**src/rtl/systolic_row_feeder.sv**
```systemverilog
// systolic_row_feeder: pops skewed operand wavefronts from row FIFOs onto the PE array west edge
module systolic_row_feeder #(
  parameter int ROWS   = 4,
  parameter int BWIDTH = 8,
  parameter int LEN_W  = 6,
  parameter int CNT_W  = 7
) (
  input  logic                    CLK,
  input  logic                    RSTn,
  input  logic                    START,
  input  logic [LEN_W-1:0]        LEN,
  input  logic [ROWS-1:0]         FIFO_EMPTY,
  input  logic [ROWS*BWIDTH-1:0]  FIFO_DOUT,
  output logic [ROWS-1:0]         FIFO_POPE,
  output logic [ROWS*BWIDTH-1:0]  A_OUT,
  output logic [ROWS-1:0]         A_VALID,
  output logic                    BUSY,
  output logic                    STALL,
  output logic                    DONE
);
  typedef enum logic [1:0] {IDLE, RUN, FIN} state_t;
  state_t                   state_q, state_d;
  logic [CNT_W-1:0]         t_q, t_d;
  logic [LEN_W-1:0]         len_q, len_d;
  logic [ROWS-1:0]          active;
  logic                     blocked;
  logic [CNT_W-1:0]         len_ext, last_t;
  logic [ROWS*BWIDTH-1:0]   a_out_q, a_out_d;
  logic [ROWS-1:0]          a_valid_q;
  assign len_ext = CNT_W'(len_q);
  assign last_t  = len_ext + CNT_W'(ROWS - 2);
  // row r is inside its diagonal window for wavefront cycles r .. r+len-1
  always_comb begin
    active = '0;
    for (int r = 0; r < ROWS; r++)
      active[r] = (t_q >= CNT_W'(r)) && (t_q < CNT_W'(r) + len_ext);
  end
  assign blocked = |(active & FIFO_EMPTY);
  // next state, pops and stall; any dry active row freezes the whole wavefront
  always_comb begin
    state_d   = state_q;
    t_d       = t_q;
    len_d     = len_q;
    FIFO_POPE = '0;
    STALL     = 1'b0;
    case (state_q)
      IDLE: if (START) begin
        if (LEN != '0) begin
          len_d   = LEN;
          t_d     = '0;
          state_d = RUN;
        end else state_d = FIN;
      end
      RUN: begin
        STALL = blocked;
        if (!blocked) begin
          FIFO_POPE = active;
          t_d       = t_q + 1'b1;
          state_d   = (t_q == last_t) ? FIN : RUN;
        end
      end
      FIN:     state_d = IDLE;
      default: state_d = IDLE;
    endcase
  end
  // head data is captured in the pop cycle; idle rows are zero padded
  always_comb begin
    a_out_d = '0;
    for (int r = 0; r < ROWS; r++)
      a_out_d[r*BWIDTH +: BWIDTH] = FIFO_POPE[r] ? FIFO_DOUT[r*BWIDTH +: BWIDTH] : '0;
  end
  // state, counter and edge registers; reset aborts any wavefront at once
  always_ff @(posedge CLK or negedge RSTn) begin
    if (!RSTn) begin
      state_q   <= IDLE;
      t_q       <= '0;
      len_q     <= '0;
      a_out_q   <= '0;
      a_valid_q <= '0;
    end else begin
      state_q   <= state_d;
      t_q       <= t_d;
      len_q     <= len_d;
      a_out_q   <= a_out_d;
      a_valid_q <= FIFO_POPE;
    end
  end
  assign A_OUT   = a_out_q;
  assign A_VALID = a_valid_q;
  assign BUSY    = state_q != IDLE;
  assign DONE    = state_q == FIN;
endmodule

```
**config.mk**
```make
export PLATFORM = ihp-sg13g2
export DESIGN_NAME = systolic_row_feeder
export DESIGN_NICKNAME = d
export VERILOG_FILES = /design/src/rtl/systolic_row_feeder.sv
export SDC_FILE = /design/constraint.sdc
export NUM_CORES = 1
export LEC_CHECK = 0
export BUFFER_PORTS_ARGS = -buffer_cell sg13g2_buf_2
export CAP_MARGIN = 25
export CORE_MARGIN = 22
export CORE_UTILIZATION = 57
export CTS_CLUSTER_SIZE = 5
export DETAILED_ROUTE_END_ITERATION = 10
export PLACE_DENSITY = 0.87
export SYNTH_ARGS = -nofsm -noshare
export SYNTH_HDL_FRONTEND = slang
export SYNTH_SLANG_ARGS = --single-unit
```
**constraint.sdc**
```tcl
create_clock -name CLK -period 4.65 [get_ports CLK]
set_input_delay 0.6975 -clock CLK [delete_from_list [all_inputs] [get_ports CLK]]
set_output_delay 0.6975 -clock CLK [all_outputs]
set_load 0.02 [all_outputs]
```
=== Yosys cells after proc, flatten, opt, wreduce, memory -nomap -nowiden ===
Index checks and enable logic that the tools add are counted.

* Register bits after elaboration: 51
* Bits of input ports: 45
* Output and inout bits: 43

* $add $sub $neg: 4
* $lt $le $gt $ge: 7
* Equality and inequality tests: 6
* Muxes and demuxes: 16
* Bitwise logic cells: 1
* Reductions and logical operators: 11

{| class="wikitable"
|+ Operator list
! kind !! count
|-
| 8-bit 2-to-1 mux || 4
|-
| 7-bit less-than comparator || 3
|-
| 7-bit 2-to-1 mux || 3
|-
| 2-bit by 6-bit adder with 7-bit output (first input constant) || 2
|-
| 7-bit by 2-bit greater-or-equal comparator with 1-bit output (second input constant) || 2
|-
| 7-bit case mux with 2 select lines || 1
|-
| 2-bit 2-to-1 mux || 4
|-
| 4-bit 2-to-1 mux || 2
|-
| 1-bit by 6-bit adder with 7-bit output (first input constant) || 1
|-
| 7-bit by 1-bit adder with 7-bit output (second input constant) || 1
|-
| 7-bit equality test || 1
|-
| 7-bit by 1-bit greater-or-equal comparator with 1-bit output (second input constant) || 1
|-
| 7-bit by 6-bit less-than comparator with 1-bit output || 1
|-
| 2-bit != test (second input constant) || 3
|-
| 6-bit nonzero test || 1
|-
| 4-bit bitwise AND || 1
|-
| 2-bit case mux with 2 select lines || 1
|-
| 4-bit AND reduction || 1
|-
| 2-bit nonzero test || 2
|-
| 4-bit OR reduction || 1
|-
| 1-bit logical AND || 3
|-
| 3-bit AND reduction || 1
|-
| 2-bit by 1-bit equality test with 1-bit output (second input constant) || 1
|-
| 2-bit equality test (second input constant) || 1
|-
| other kinds (3) || 3
|}

=== Longest topological paths before layout ===
Gate-level depths: netlist of run 1.

* Depth in word-level cells: 8
* Depth in mapped cells: 13

=== Worst setup path before layout of run 1 ===
OpenSTA, ideal clock, no wires.

* Kind: input port to output port
* Start: input port FIFO_EMPTY[3]
* End: output port STALL
* Arrival time: 1.477 ns
* Data required time: 3.953 ns
* Slack: 2.476 ns
* Cell stages on the path: 8
* Path through: inv_1 > nor4_1 > nand3_1 > nand4_1 > a221oi_1 > buf_2 > buf_2 > nor2_1

* Cells in the longest elaborated chain, start to end: 3

{| class="wikitable"
|+ RTL lines
! what !! line !! source
|-
| from (decl) || 12 || <nowiki>input logic [ROWS-1:0] FIFO_EMPTY,</nowiki>
|-
| 4-bit bitwise AND || 38 || <nowiki>assign blocked = |(active & FIFO_EMPTY);</nowiki>
|-
| 4-bit OR reduction || 38 ||
|-
| 1-bit 2-to-1 mux || 46 || <nowiki>case (state_q)</nowiki>
|-
| to (decl) || 18 || <nowiki>output logic STALL,</nowiki>
|}

No other way between the ends.

=== Final worst setup path of run 1 ===
* Start: register len_q[0]
* End: output port FIFO_POPE[1]

* Cells in the longest elaborated chain, start to end: 7
* Elaborated cells on any way between the ends: 14

{| class="wikitable"
|+ RTL lines
! what !! line !! source
|-
| from (decl) || 24 || <nowiki>logic [LEN_W-1:0] len_q, len_d;</nowiki>
|-
| from (signal assigned) || 83 || <nowiki>len_q <= len_d;</nowiki>
|-
| 1-bit by 6-bit adder with 7-bit output / 2-bit by 6-bit adder with 7-bit output (equally long branches) || 36 || <nowiki>active[r] = (t_q >= CNT_W'(r)) && (t_q < CNT_W'(r) + len_ext);</nowiki>
|-
| 7-bit less-than comparator || 36 ||
|-
| 1-bit logical AND || 36 ||
|-
| 4-bit bitwise AND || 38 ||
|-
| 4-bit OR reduction || 38 ||
|-
| 4-bit 2-to-1 mux (*) || 56 || <nowiki>if (!blocked) begin</nowiki>
|-
| 4-bit 2-to-1 mux (*) || 46 ||
|-
| to (decl) || 14 || <nowiki>output logic [ROWS-1:0] FIFO_POPE,</nowiki>
|}

Mark *: on every way between the ends. The rest lies on a longest branch, timed or not.

==> results of run 1 <==
## cells by family after synthesis
logic type,after synthesis,share of synthesized area
compound gates,74,0.144
xor+xnor,2,0.00574
buf+inv,36,0.0606
flops,51,0.494
mux,6,0.0215
simple gates,152,0.274
## registers in the layout, summed over array words and instances (netlist names)
name and flops:
A_OUT 32, A_VALID 4, len_q 6, state_q 2
t_q 7
## power by group
part	internal [mW]	switching [mW]	total, mW
sequential	0.774	0.0553	0.830
clock	0.0747	0.0963	0.171
combinational	0.288	0.482	0.770
## worst max path at each step
stage	from	cells after the start	endpoint	slack [ns]
2_1_floorplan	FIFO_EMPTY[3]	8	STALL	2.48
3_3_place_gp	len_q[0]$_DFFE_PN0P_	11	FIFO_POPE[1]	2.06
3_5_place_dp	len_q[0]$_DFFE_PN0P_	11	FIFO_POPE[1]	2.01
4_1_cts	len_q[0]$_DFFE_PN0P_	11	FIFO_POPE[1]	1.69
5_1_grt	len_q[0]$_DFFE_PN0P_	11	FIFO_POPE[1]	1.44
6_report	len_q[0]$_DFFE_PN0P_	11	FIFO_POPE[1]	1.65
## layout make-up
class                      count  area share
timing repair buffer         116       0.167
multi-input combinational    234       0.376
sequential                    51       0.418
inverter                      14      0.0127
clock inverter                 5     0.00455
clock buffer                   9      0.0218
## layout by cell type, fill, tap and decap left out, types with 3 or more instances in the layout
cell / n
nand2_1: 19
nor4_1: 6
nor2b_1: 11
buf_1: 29
buf_4: 9
nor2_1: 23
buf_2: 87
and4_1: 4
nand4_1: 3
a21oi_1: 16
and2_1: 36
dfrbpq_1: 51
nor3_1: 9
nand3_1: 16
and3_1: 4
o21ai_1: 38
a22oi_1: 13
inv_1: 19
or2_1: 12
a221oi_1: 5
mux2_1: 6
nand2b_1: 4
## worst max-delay path, stage by stage, from the launching register on
cell and delay [ns]:
dfrbpq_1 0.21, buf_1 0.14, buf_1 0.18, or2_1 0.12
nand4_1 0.17, mux2_1 0.19, nor2_1 0.05, a22oi_1 0.11
nand4_1 0.17, a221oi_1 0.33, and4_1 0.28, buf_2 0.12
## routing by layer
layer   vias up  share of wire
Metal1     1363              -
Metal2     1229           0.56
Metal3      125           0.38
Metal4        2          0.055
Metal5        -        0.00060
## per-stage QoR
| step | setup slack, ns | utilization | area, um2 |
|---|---|---|---|
| floorplan | 2.48 | - | 5060 |
| global placement | 2.06 | 0.683 | 5830 |
| detailed placement | 2.01 | 0.683 | 5830 |
| CTS | 1.69 | 0.701 | 5980 |
| global route | 1.44 | 0.701 | 5980 |
| finish | 1.65 | 0.701 | 5980 |
==> flow_summary_export.csv, run 1 <==
group,metric,value,unit
status,status,"finished, final reports clean",
route,routed_wl,11700,um
worst_setup_path,crit_type,"flop to output port",
cells_and_area,seqCellArea,2500,um2
clock_network,cts_buffer_depth,2,
sta,slew_headroom,0.826,
synthesis,syn-num-nets,366,
worst_hold_path,whs_path_depth,1,
route,wl_metal4,647,um
global_route,grt_overflow,0,
clock_network,ctsHoldBuffers,0,
placed_design,dp_hpwl,9510,um
cells_and_area,layout-drive-gt1-share,0.226,
job,maxCapViolations,0,
route,drtIter0Drc,247,
placed_design,place.gp.congestion,0.544,
clock_network,clk_latency,0.23,ns
synthesis,syn_area,5060,um2
cells_and_area,final_cells,429,
worst_setup_path,cp.required,3.95,ns
synthesis,synth.ff_latch_count,51,
clock_network,clockRootBuffer,"buf_4",
worst_setup_path,r2r_start,"len_q[0]$_DFFE_PN0P_",
clock_network,cts_setup_buffers,0,
worst_setup_path,r2r_slack,2.24,ns
placed_design,placement.io_buffers,87,
route,post_drt_via_cell_ratio,6.34,
power,ir_worst_vdd,2230,uV
cells_and_area,nFillCells,431,
sta,min_period_over_period,0.645,
placed_design,dp.cells,415,
die,num_rows,24,
route,dr_wl_metal3,4490,um
power,p_per_area,296,nW/um2
cells_and_area,nets,471,
die,dieArea,19100,um2
sta,fin_crit,3.00,ns
synthesis,synth_most_common_cell,"dfrbpq_1",
clock_network,cts_resized,0,
synthesis,synth.distinct_cells,29,
worst_setup_path,worstRegToRegCells,12,
global_route,busiest_layer,"Metal2",
sta,setup_viol,0,
worst_hold_path,hold_start,"state_q[1]$_DFFE_PN0P_",
worst_setup_path,start_kind,"flop",
die,io_pins,88,
clock_network,cts_tree,"done",
route,drc,0,
route,wl_metal2,6570,um
clock_network,clk_pin_slew,0.06,ns
die,die_y,138,um
route,ant_nets,0,
synthesis,ys_seq_area_frac,0.494,
clock_network,htree_levels,3,
global_route,grt_pass1_vias,2581,
cells_and_area,multiInputGateArea,2250,um2
synthesis,synth_warnings,1,
sta,drv_fanout,0,
synthesis,ys_top_cells_by_area,"dfrbpq_1 (49%), o21ai_1 (6.8%), and2_1 (6.5%)",
sta,hold_viol,0,
die,initial_utilization,0.592,
synthesis,synth_area_per_cell,15.8,um2
global_route,grt_max_degree,9,
sta,max_freq,0.333,GHz
synthesis,yosysTopAreaCellShare,0.494,
cells_and_area,antennaDiodeCount,0,
global_route,use_metal2,0.242,
die,die_w,138,um
sta,tightest_slew,0.438,ns
worst_hold_path,whs_endpoint,"state_q[1]$_DFFE_PN0P_",
synthesis,synth_commonest_cells,"dfrbpq_1 (51), o21ai_1 (38), and2_1 (36)",
sta,finalSetupTns,0,ns
synthesis,synth_top_area_cell,"dfrbpq_1",
sta,drv_slew,0,
global_route,grtUsagemetal3,0.112,
clock_network,cts_buffers,9,
power,p_total,1.77,mW
global_route,gr-usage-all-layers,0.0847,
cells_and_area,area_growth,18.3,%
worst_setup_path,crit_fanout,8,
worst_setup_path,r2r-end,"t_q[3]$_DFFE_PN0P_",
route,dr.pass1.iters,4,
power,leakagePower,190,nW
route,post_drt_wl_per_cell,27.3,um
sta,finClkSkew,0.0103,ns
die,coreArea,8530,um2
route,via_count,2719,
global_route,antenna_found_initial,0,
sta,hold_ws,0.332,ns
global_route,metal4_usage,0.00170,
global_route,grt_pass1_wl,18100,um
worst_setup_path,endpoint_kind,"output port",
die,n_tap_cell,0,
synthesis,ys.flop_type,"dfrbpq_1",
worst_setup_path,arrival,2.30,ns
synthesis,synth_cells,321,
worst_hold_path,hp-class,"flop to flop",
sta,rsz0062_at_grt,"no",
clock_network,cts.sinks,51,
(Power assumes the default switching activity.)
==> inputs of run 2 (changes only) <==
--- a/config.mk
+++ b/config.mk
@@ -8,10 +8,10 @@
 export BUFFER_PORTS_ARGS = -buffer_cell sg13g2_buf_2
 export CAP_MARGIN = 25
 export CORE_MARGIN = 22
-export CORE_UTILIZATION = 57
+export CORE_UTILIZATION = 48
 export CTS_CLUSTER_SIZE = 5
 export DETAILED_ROUTE_END_ITERATION = 10
-export PLACE_DENSITY = 0.87
+export PLACE_DENSITY = 0.78
 export SYNTH_ARGS = -nofsm -noshare
 export SYNTH_HDL_FRONTEND = slang
 export SYNTH_SLANG_ARGS = --single-unit
==> constraint.sdc (replaced) <==
create_clock -name CLK -period 2.45 [get_ports CLK]
set_input_delay 0.3675 -clock CLK [delete_from_list [all_inputs] [get_ports CLK]]
set_output_delay 0.3675 -clock CLK [all_outputs]
set_load 0.02 [all_outputs]
==> run 2 against run 1 <==
- sequential power increased by 92%
- routed wire length fell by 2.0%
- register-to-register slack got worse by 1.8 ns
- sequential share of layout area fell by 0.31 points
- highest routed layer is now Metal4
- sequential cell count unchanged
- clock skew is 0.0010 ns lower
- non-clock buffer count up 5
- global-route usage is 1.2 points lower
- power up 91%
- cell area up 1.0%
==> flow_summary_export.csv, run 2 (synthesis gave the netlist of run 1 again) <==
group,metric,value,unit
worst_setup_path,endpoint_kind,"output port",
power,p_int,2.19,mW
clock_network,clk_pin_slew,0.05,ns
die,num_rows,26,
sta,finClkSkew,0.00924,ns
power,p_per_area,559,nW/um2
worst_setup_path,arrival,1.98,ns
global_route,antenna_found_initial,0,
placed_design,place.gp.congestion,0.564,
power,p_clk_frac,0.095,
route,via_count,2666,
global_route,grt_overflow,0,
cells_and_area,nets,476,
power,ir_worst_vdd,5910,uV
sta,fin_crit,2.35,ns
global_route,gr-usage-all-layers,0.0729,
route,post_drt_via_cell_ratio,6.14,
worst_setup_path,path_cells,"buf_1 > nand2_1 > mux2_1 > mux2_1 > a21oi_1 > a221oi_1 > a221oi_1 > buf_2 > buf_1 > nor2_1 > buf_2",
sta,finalSetupTns,0,ns
clock_network,clockRootBuffer,"buf_4",
sta,setup_viol,0,
worst_setup_path,start_kind,"flop",
worst_setup_path,cp.required,2.08,ns
clock_network,cts_tree,"done",
sta,setup_ws,0.101,ns
route,routed_wl,11500,um
sta,max_freq,0.426,GHz
global_route,grt_pass1_wl,17300,um
power,p_total,3.38,mW
power,leakagePower,281,nW
global_route,grt_pass1_vias,2543,
sta,tightest_slew,0.295,ns
worst_hold_path,hp-class,"input port to flop",
die,initial_utilization,0.503,
clock_network,clk_latency,0.23,ns
route,drtIter0Drc,226,
die,io_pins,88,
cells_and_area,nFillCells,547,
die,dieArea,21500,um2
worst_setup_path,r2r_slack,0.40,ns
cells_and_area,fin_util,0.602,
sta,drv_fanout,0,
power,seq_power_share,0.471,
route,ant_nets,0,
worst_setup_path,crit_type,"flop to output port",
clock_network,htree_levels,3,
cells_and_area,layout-drive-gt1-share,0.249,
cells_and_area,layout_common_cells,"buf_2 (90), dfrbpq_1 (47), o21ai_1 (38)",
sta,drv_slew,0,
placed_design,place_ws,0.274,ns
cells_and_area,antennaDiodeCount,0,
route,post_drt_wl_per_cell,26.4,um
clock_network,cts_buffers,9,
placed_design,placement.io_buffers,87,
die,die_y,147,um
die,coreArea,10000,um2
sta,slew_headroom,0.882,
power,switchingPower,1.19,mW
cells_and_area,area_growth,19.6,%
power,p_comb_frac,0.434,
worst_setup_path,crit_slowest_cell,"a221oi_1",
die,die_w,147,um
sta,hold_ws,0.277,ns
cells_and_area,final_common_cell,"buf_2",
worst_setup_path,crit_fanout,8,
worst_setup_path,cpPeakStageDelay,0.24,ns
status,status,"finished, final reports clean",
cells_and_area,largest_register_ffs,32,
sta,hold_viol,0,
job,maxCapViolations,0,
clock_network,cts_buffer_depth,2,
die,n_tap_cell,0,
placed_design,dp_hpwl,9450,um
sta,rsz0062_at_grt,"no",
sta,min_period_over_period,0.959,
power,p_sw_frac,0.352,
clock_network,cts.sinks,51,
route,drc,0,
route,dr.pass1.iters,4,
global_route,grt_max_degree,9,
[run 2: layout make-up]
type                       instances  area [um2]  share of cell area
timing repair buffer             121        1040               0.172
sequential                        51        2510               0.414
clock inverter                     5        27.2             0.00450
inverter                          14        76.2              0.0126
multi-input combinational        234        2260               0.375
clock buffer                       9         131              0.0216
[run 2: power by group through the flow]
stage	clock network (mW)	logic, mW	registers (mW)
2_1_floorplan	0	0.995	1.63
3_3_place_gp	0	1.40	1.59
3_5_place_dp	0	1.42	1.60
6_report	0.321	1.47	1.59
4_1_cts	0.327	1.44	1.58
5_1_grt	0.357	1.60	1.61
[run 2: timing repair]
action / 4_1_cts / 5_1_grt
hold buffers: 0 / 0
endpoints found under the setup margin: 1 / 5
gates cloned: 0 / 0
pin swaps: 1 / 3
endpoints found under the hold margin: 0 / 0
gates resized for setup: 0 / 9
setup buffers: 1 / 0
[run 2: stage by stage]
step,instances,instance area [um2]
finish,434,6050
global route,434,6050
CTS,434,6020
detailed placement,419,5860
global placement,419,5860
floorplan,321,5060
[run 2: final timing paths]
kind / start / endpoint / depth (start not counted)
min in group asynchronous: RSTn / t_q[0]$_DFFE_PN0P_ / 1
max in group asynchronous: RSTn / A_OUT[18]$_DFF_PN0_ / 4
hold / removal: FIFO_DOUT[31] / A_OUT[31]$_DFF_PN0_ / 2
hold reg to reg: state_q[1]$_DFFE_PN0P_ / state_q[1]$_DFFE_PN0P_ / 1
setup reg to reg: t_q[3]$_DFFE_PN0P_ / t_q[2]$_DFFE_PN0P_ / 12
setup / recovery: t_q[3]$_DFFE_PN0P_ / STALL / 11
[run 2: worst max-delay path: cells and delay by family, from the launching register on]
family	cells	cell delay, ns
and+or+nand+nor	2	0.25
muxes	2	0.26
AOI/OAI and AO/OA	3	0.45
DFF	1	0.22
buffers and inverters	4	0.56
[run 2: layer usage]
layer / global-route usage / wire length, um / vias to the layer above
Metal5: 0 / 0 / -
Metal4: 0.00129 / 465 / 0
Metal3: 0.101 / 4610 / 99
Metal2: 0.202 / 6410 / 1194
Metal1: - / - / 1373
==> inputs of run 3 (changes only) <==
--- a/config.mk
+++ b/config.mk
@@ -11,7 +11,7 @@
 export CORE_UTILIZATION = 48
 export CTS_CLUSTER_SIZE = 5
 export DETAILED_ROUTE_END_ITERATION = 10
-export PLACE_DENSITY = 0.78
+export PLACE_DENSITY = 0.81
 export SYNTH_ARGS = -nofsm -noshare
 export SYNTH_HDL_FRONTEND = slang
 export SYNTH_SLANG_ARGS = --single-unit
==> run 3 against run 2 <==
- cell area up 1.1%
- die area unchanged
- sequential share of layout area down 0.43 points
- global-route usage up 0.14 points
- largest power group unchanged
- critical path type unchanged
- worst hold slack worse by 0.0024 ns
- critical path depth unchanged
- register-to-register slack worse by 0.02 ns
- clock skew down 0.0037 ns
- final cell count up 1.2%
==> flow_summary_export.csv, run 3 (synthesis gave the netlist of run 1 again) <==
group,metric,value,unit
sta,fin_crit,2.33,ns
clock_network,clk_pin_slew,0.05,ns
worst_setup_path,r2r-end,"t_q[0]$_DFFE_PN0P_",
clock_network,htree_levels,3,
worst_hold_path,whs_endpoint,"A_OUT[6]$_DFF_PN0_",
die,initial_utilization,0.503,
worst_setup_path,start_kind,"flop",
placed_design,placement.io_buffers,87,
sta,hold_viol,0,
power,p_sw_frac,0.352,
power,p_total,3.41,mW
clock_network,cts.sinks,51,
global_route,grt_max_degree,9,
die,dieArea,21500,um2
worst_hold_path,hold_start,"FIFO_DOUT[6]",
cells_and_area,area_growth,20.8,%
power,p_comb_frac,0.439,
cells_and_area,seqCellArea,2510,um2
clock_network,cts_buffers,9,
sta,slew_headroom,0.883,
die,num_rows,26,
worst_hold_path,hp-class,"input port to flop",
route,via_count,2716,
sta,drv_fanout,0,
power,p_int,2.21,mW
cells_and_area,layout-drive-gt1-share,0.262,
die,die_w,147,um
route,dr.pass1.iters,4,
clock_network,cts_buffer_depth,2,
sta,tightest_slew,0.294,ns
worst_setup_path,cp.required,2.08,ns
power,switchingPower,1.20,mW
sta,drv_slew,0,
global_route,antenna_found_initial,0,
cells_and_area,largest_register_ffs,32,
worst_setup_path,worstRegToRegCells,14,
worst_hold_path,whs_path_depth,2,
sta,finClkSkew,0.00553,ns
power,leakagePower,281,nW
worst_setup_path,r2r_start,"len_q[2]$_DFFE_PN0P_",
worst_setup_path,arrival,1.97,ns
power,p_per_area,558,nW/um2
power,p_clk_frac,0.094,
power,ir_worst_vdd,4420,uV
cells_and_area,final_common_cell,"buf_2",
worst_setup_path,crit_fanout,8,
route,drtIter0Drc,180,
status,status,"finished, final reports clean",
global_route,grt_overflow,0,
die,die_y,147,um
placed_design,dp_hpwl,9610,um
die,n_tap_cell,0,
global_route,gr-usage-all-layers,0.0743,
placed_design,place.gp.congestion,0.568,
cells_and_area,nFillCells,525,
clock_network,clk_latency,0.23,ns
worst_setup_path,endpoint_kind,"output port",
power,seq_power_share,0.466,
die,coreArea,10000,um2
clock_network,clockRootBuffer,"buf_4",
die,io_pins,88,
cells_and_area,nets,481,
clock_network,cts_tree,"done",
job,maxCapViolations,0,
worst_setup_path,crit_type,"flop to output port",
cells_and_area,multiInputGateArea,2280,um2
sta,max_freq,0.429,GHz
route,ant_nets,0,
global_route,grt_pass1_wl,17600,um
route,drc,0,
route,routed_wl,11900,um
global_route,grt_pass1_vias,2600,
route,post_drt_wl_per_cell,27.2,um
cells_and_area,layout_common_cells,"buf_2 (93), dfrbpq_1 (47), o21ai_1 (38)",
cells_and_area,antennaDiodeCount,0,
route,post_drt_via_cell_ratio,6.19,
sta,min_period_over_period,0.952,
worst_setup_path,r2r_slack,0.38,ns
sta,setup_viol,0,
cells_and_area,fin_util,0.608,
-- run 3: changes by cell type in the layout (fill, tap and decap cells not counted), sizes merged --
cell / delta
buf: +5
-- run 3: worst max path at each step --
stage                              start            to  slack [ns]  cells after the start
global placement    len_q[4]$_DFFE_PN0P_  FIFO_POPE[1]        0.34                     10
floorplan           len_q[3]$_DFFE_PN0P_  FIFO_POPE[1]        0.64                     12
global route        len_q[4]$_DFFE_PN0P_  FIFO_POPE[1]     -0.0005                     11
detailed placement  len_q[4]$_DFFE_PN0P_  FIFO_POPE[0]        0.25                     10
CTS                 len_q[4]$_DFFE_PN0P_  FIFO_POPE[2]        0.08                     11
finish              len_q[2]$_DFFE_PN0P_  FIFO_POPE[2]        0.12                     11
-- run 3: final cells by class --
type,count,share of cell area
clock inverters,5,0.00446
flip-flops and latches,51,0.410
multi-input cells,234,0.373
repair buffers,126,0.178
inverters,14,0.0125
clock buffers,9,0.0214
-- run 3: what timing repair did --
item	4_1_cts	5_1_grt
hold buffers	0	0
gates resized for setup	0	16
setup buffers	3	7
cloned	0	0
setup endpoints to repair	3	5
pin swaps	1	6
-- run 3: through the flow --
step	cells	hold slack (ns)	cell area (um2)	setup WS (ns)	setup TNS, ns
finish	439	0.275	6110	0.117	0
floorplan	321	0.284	5060	0.640	0
global route	439	0.244	6110	-0.000484	-0.000558
global placement	415	0.304	5830	0.343	0
detailed placement	415	0.312	5830	0.246	0
CTS	432	0.261	6010	0.0795	0
-- run 3: power groups by stage --
stage | combinational (mW) | sequential, mW | clock (mW)
floorplan | 0.995 | 1.63 | 0
global placement | 1.39 | 1.59 | 0
detailed placement | 1.41 | 1.60 | 0
CTS | 1.43 | 1.58 | 0.333
global route | 1.65 | 1.61 | 0.359
finish | 1.50 | 1.59 | 0.321
-- run 3: worst max-delay path, cell delays in order, from the launching register on --
cell and delay, ns:
dfrbpq_2 0.24, and4_2 0.23, buf_1 0.09, and2_1 0.11, mux2_1 0.11, o21ai_1 0.08
a22oi_1 0.11, nand4_1 0.15, a221oi_1 0.16, buf_2 0.14, and3_1 0.17, buf_2 0.13
-- run 3: layer usage --
metal   track usage  share of wire  wire length [um]
Metal2        0.198           0.53              6360
Metal3        0.108           0.41              4950
Metal4      0.00259          0.052               621
Metal5            0              0                 0
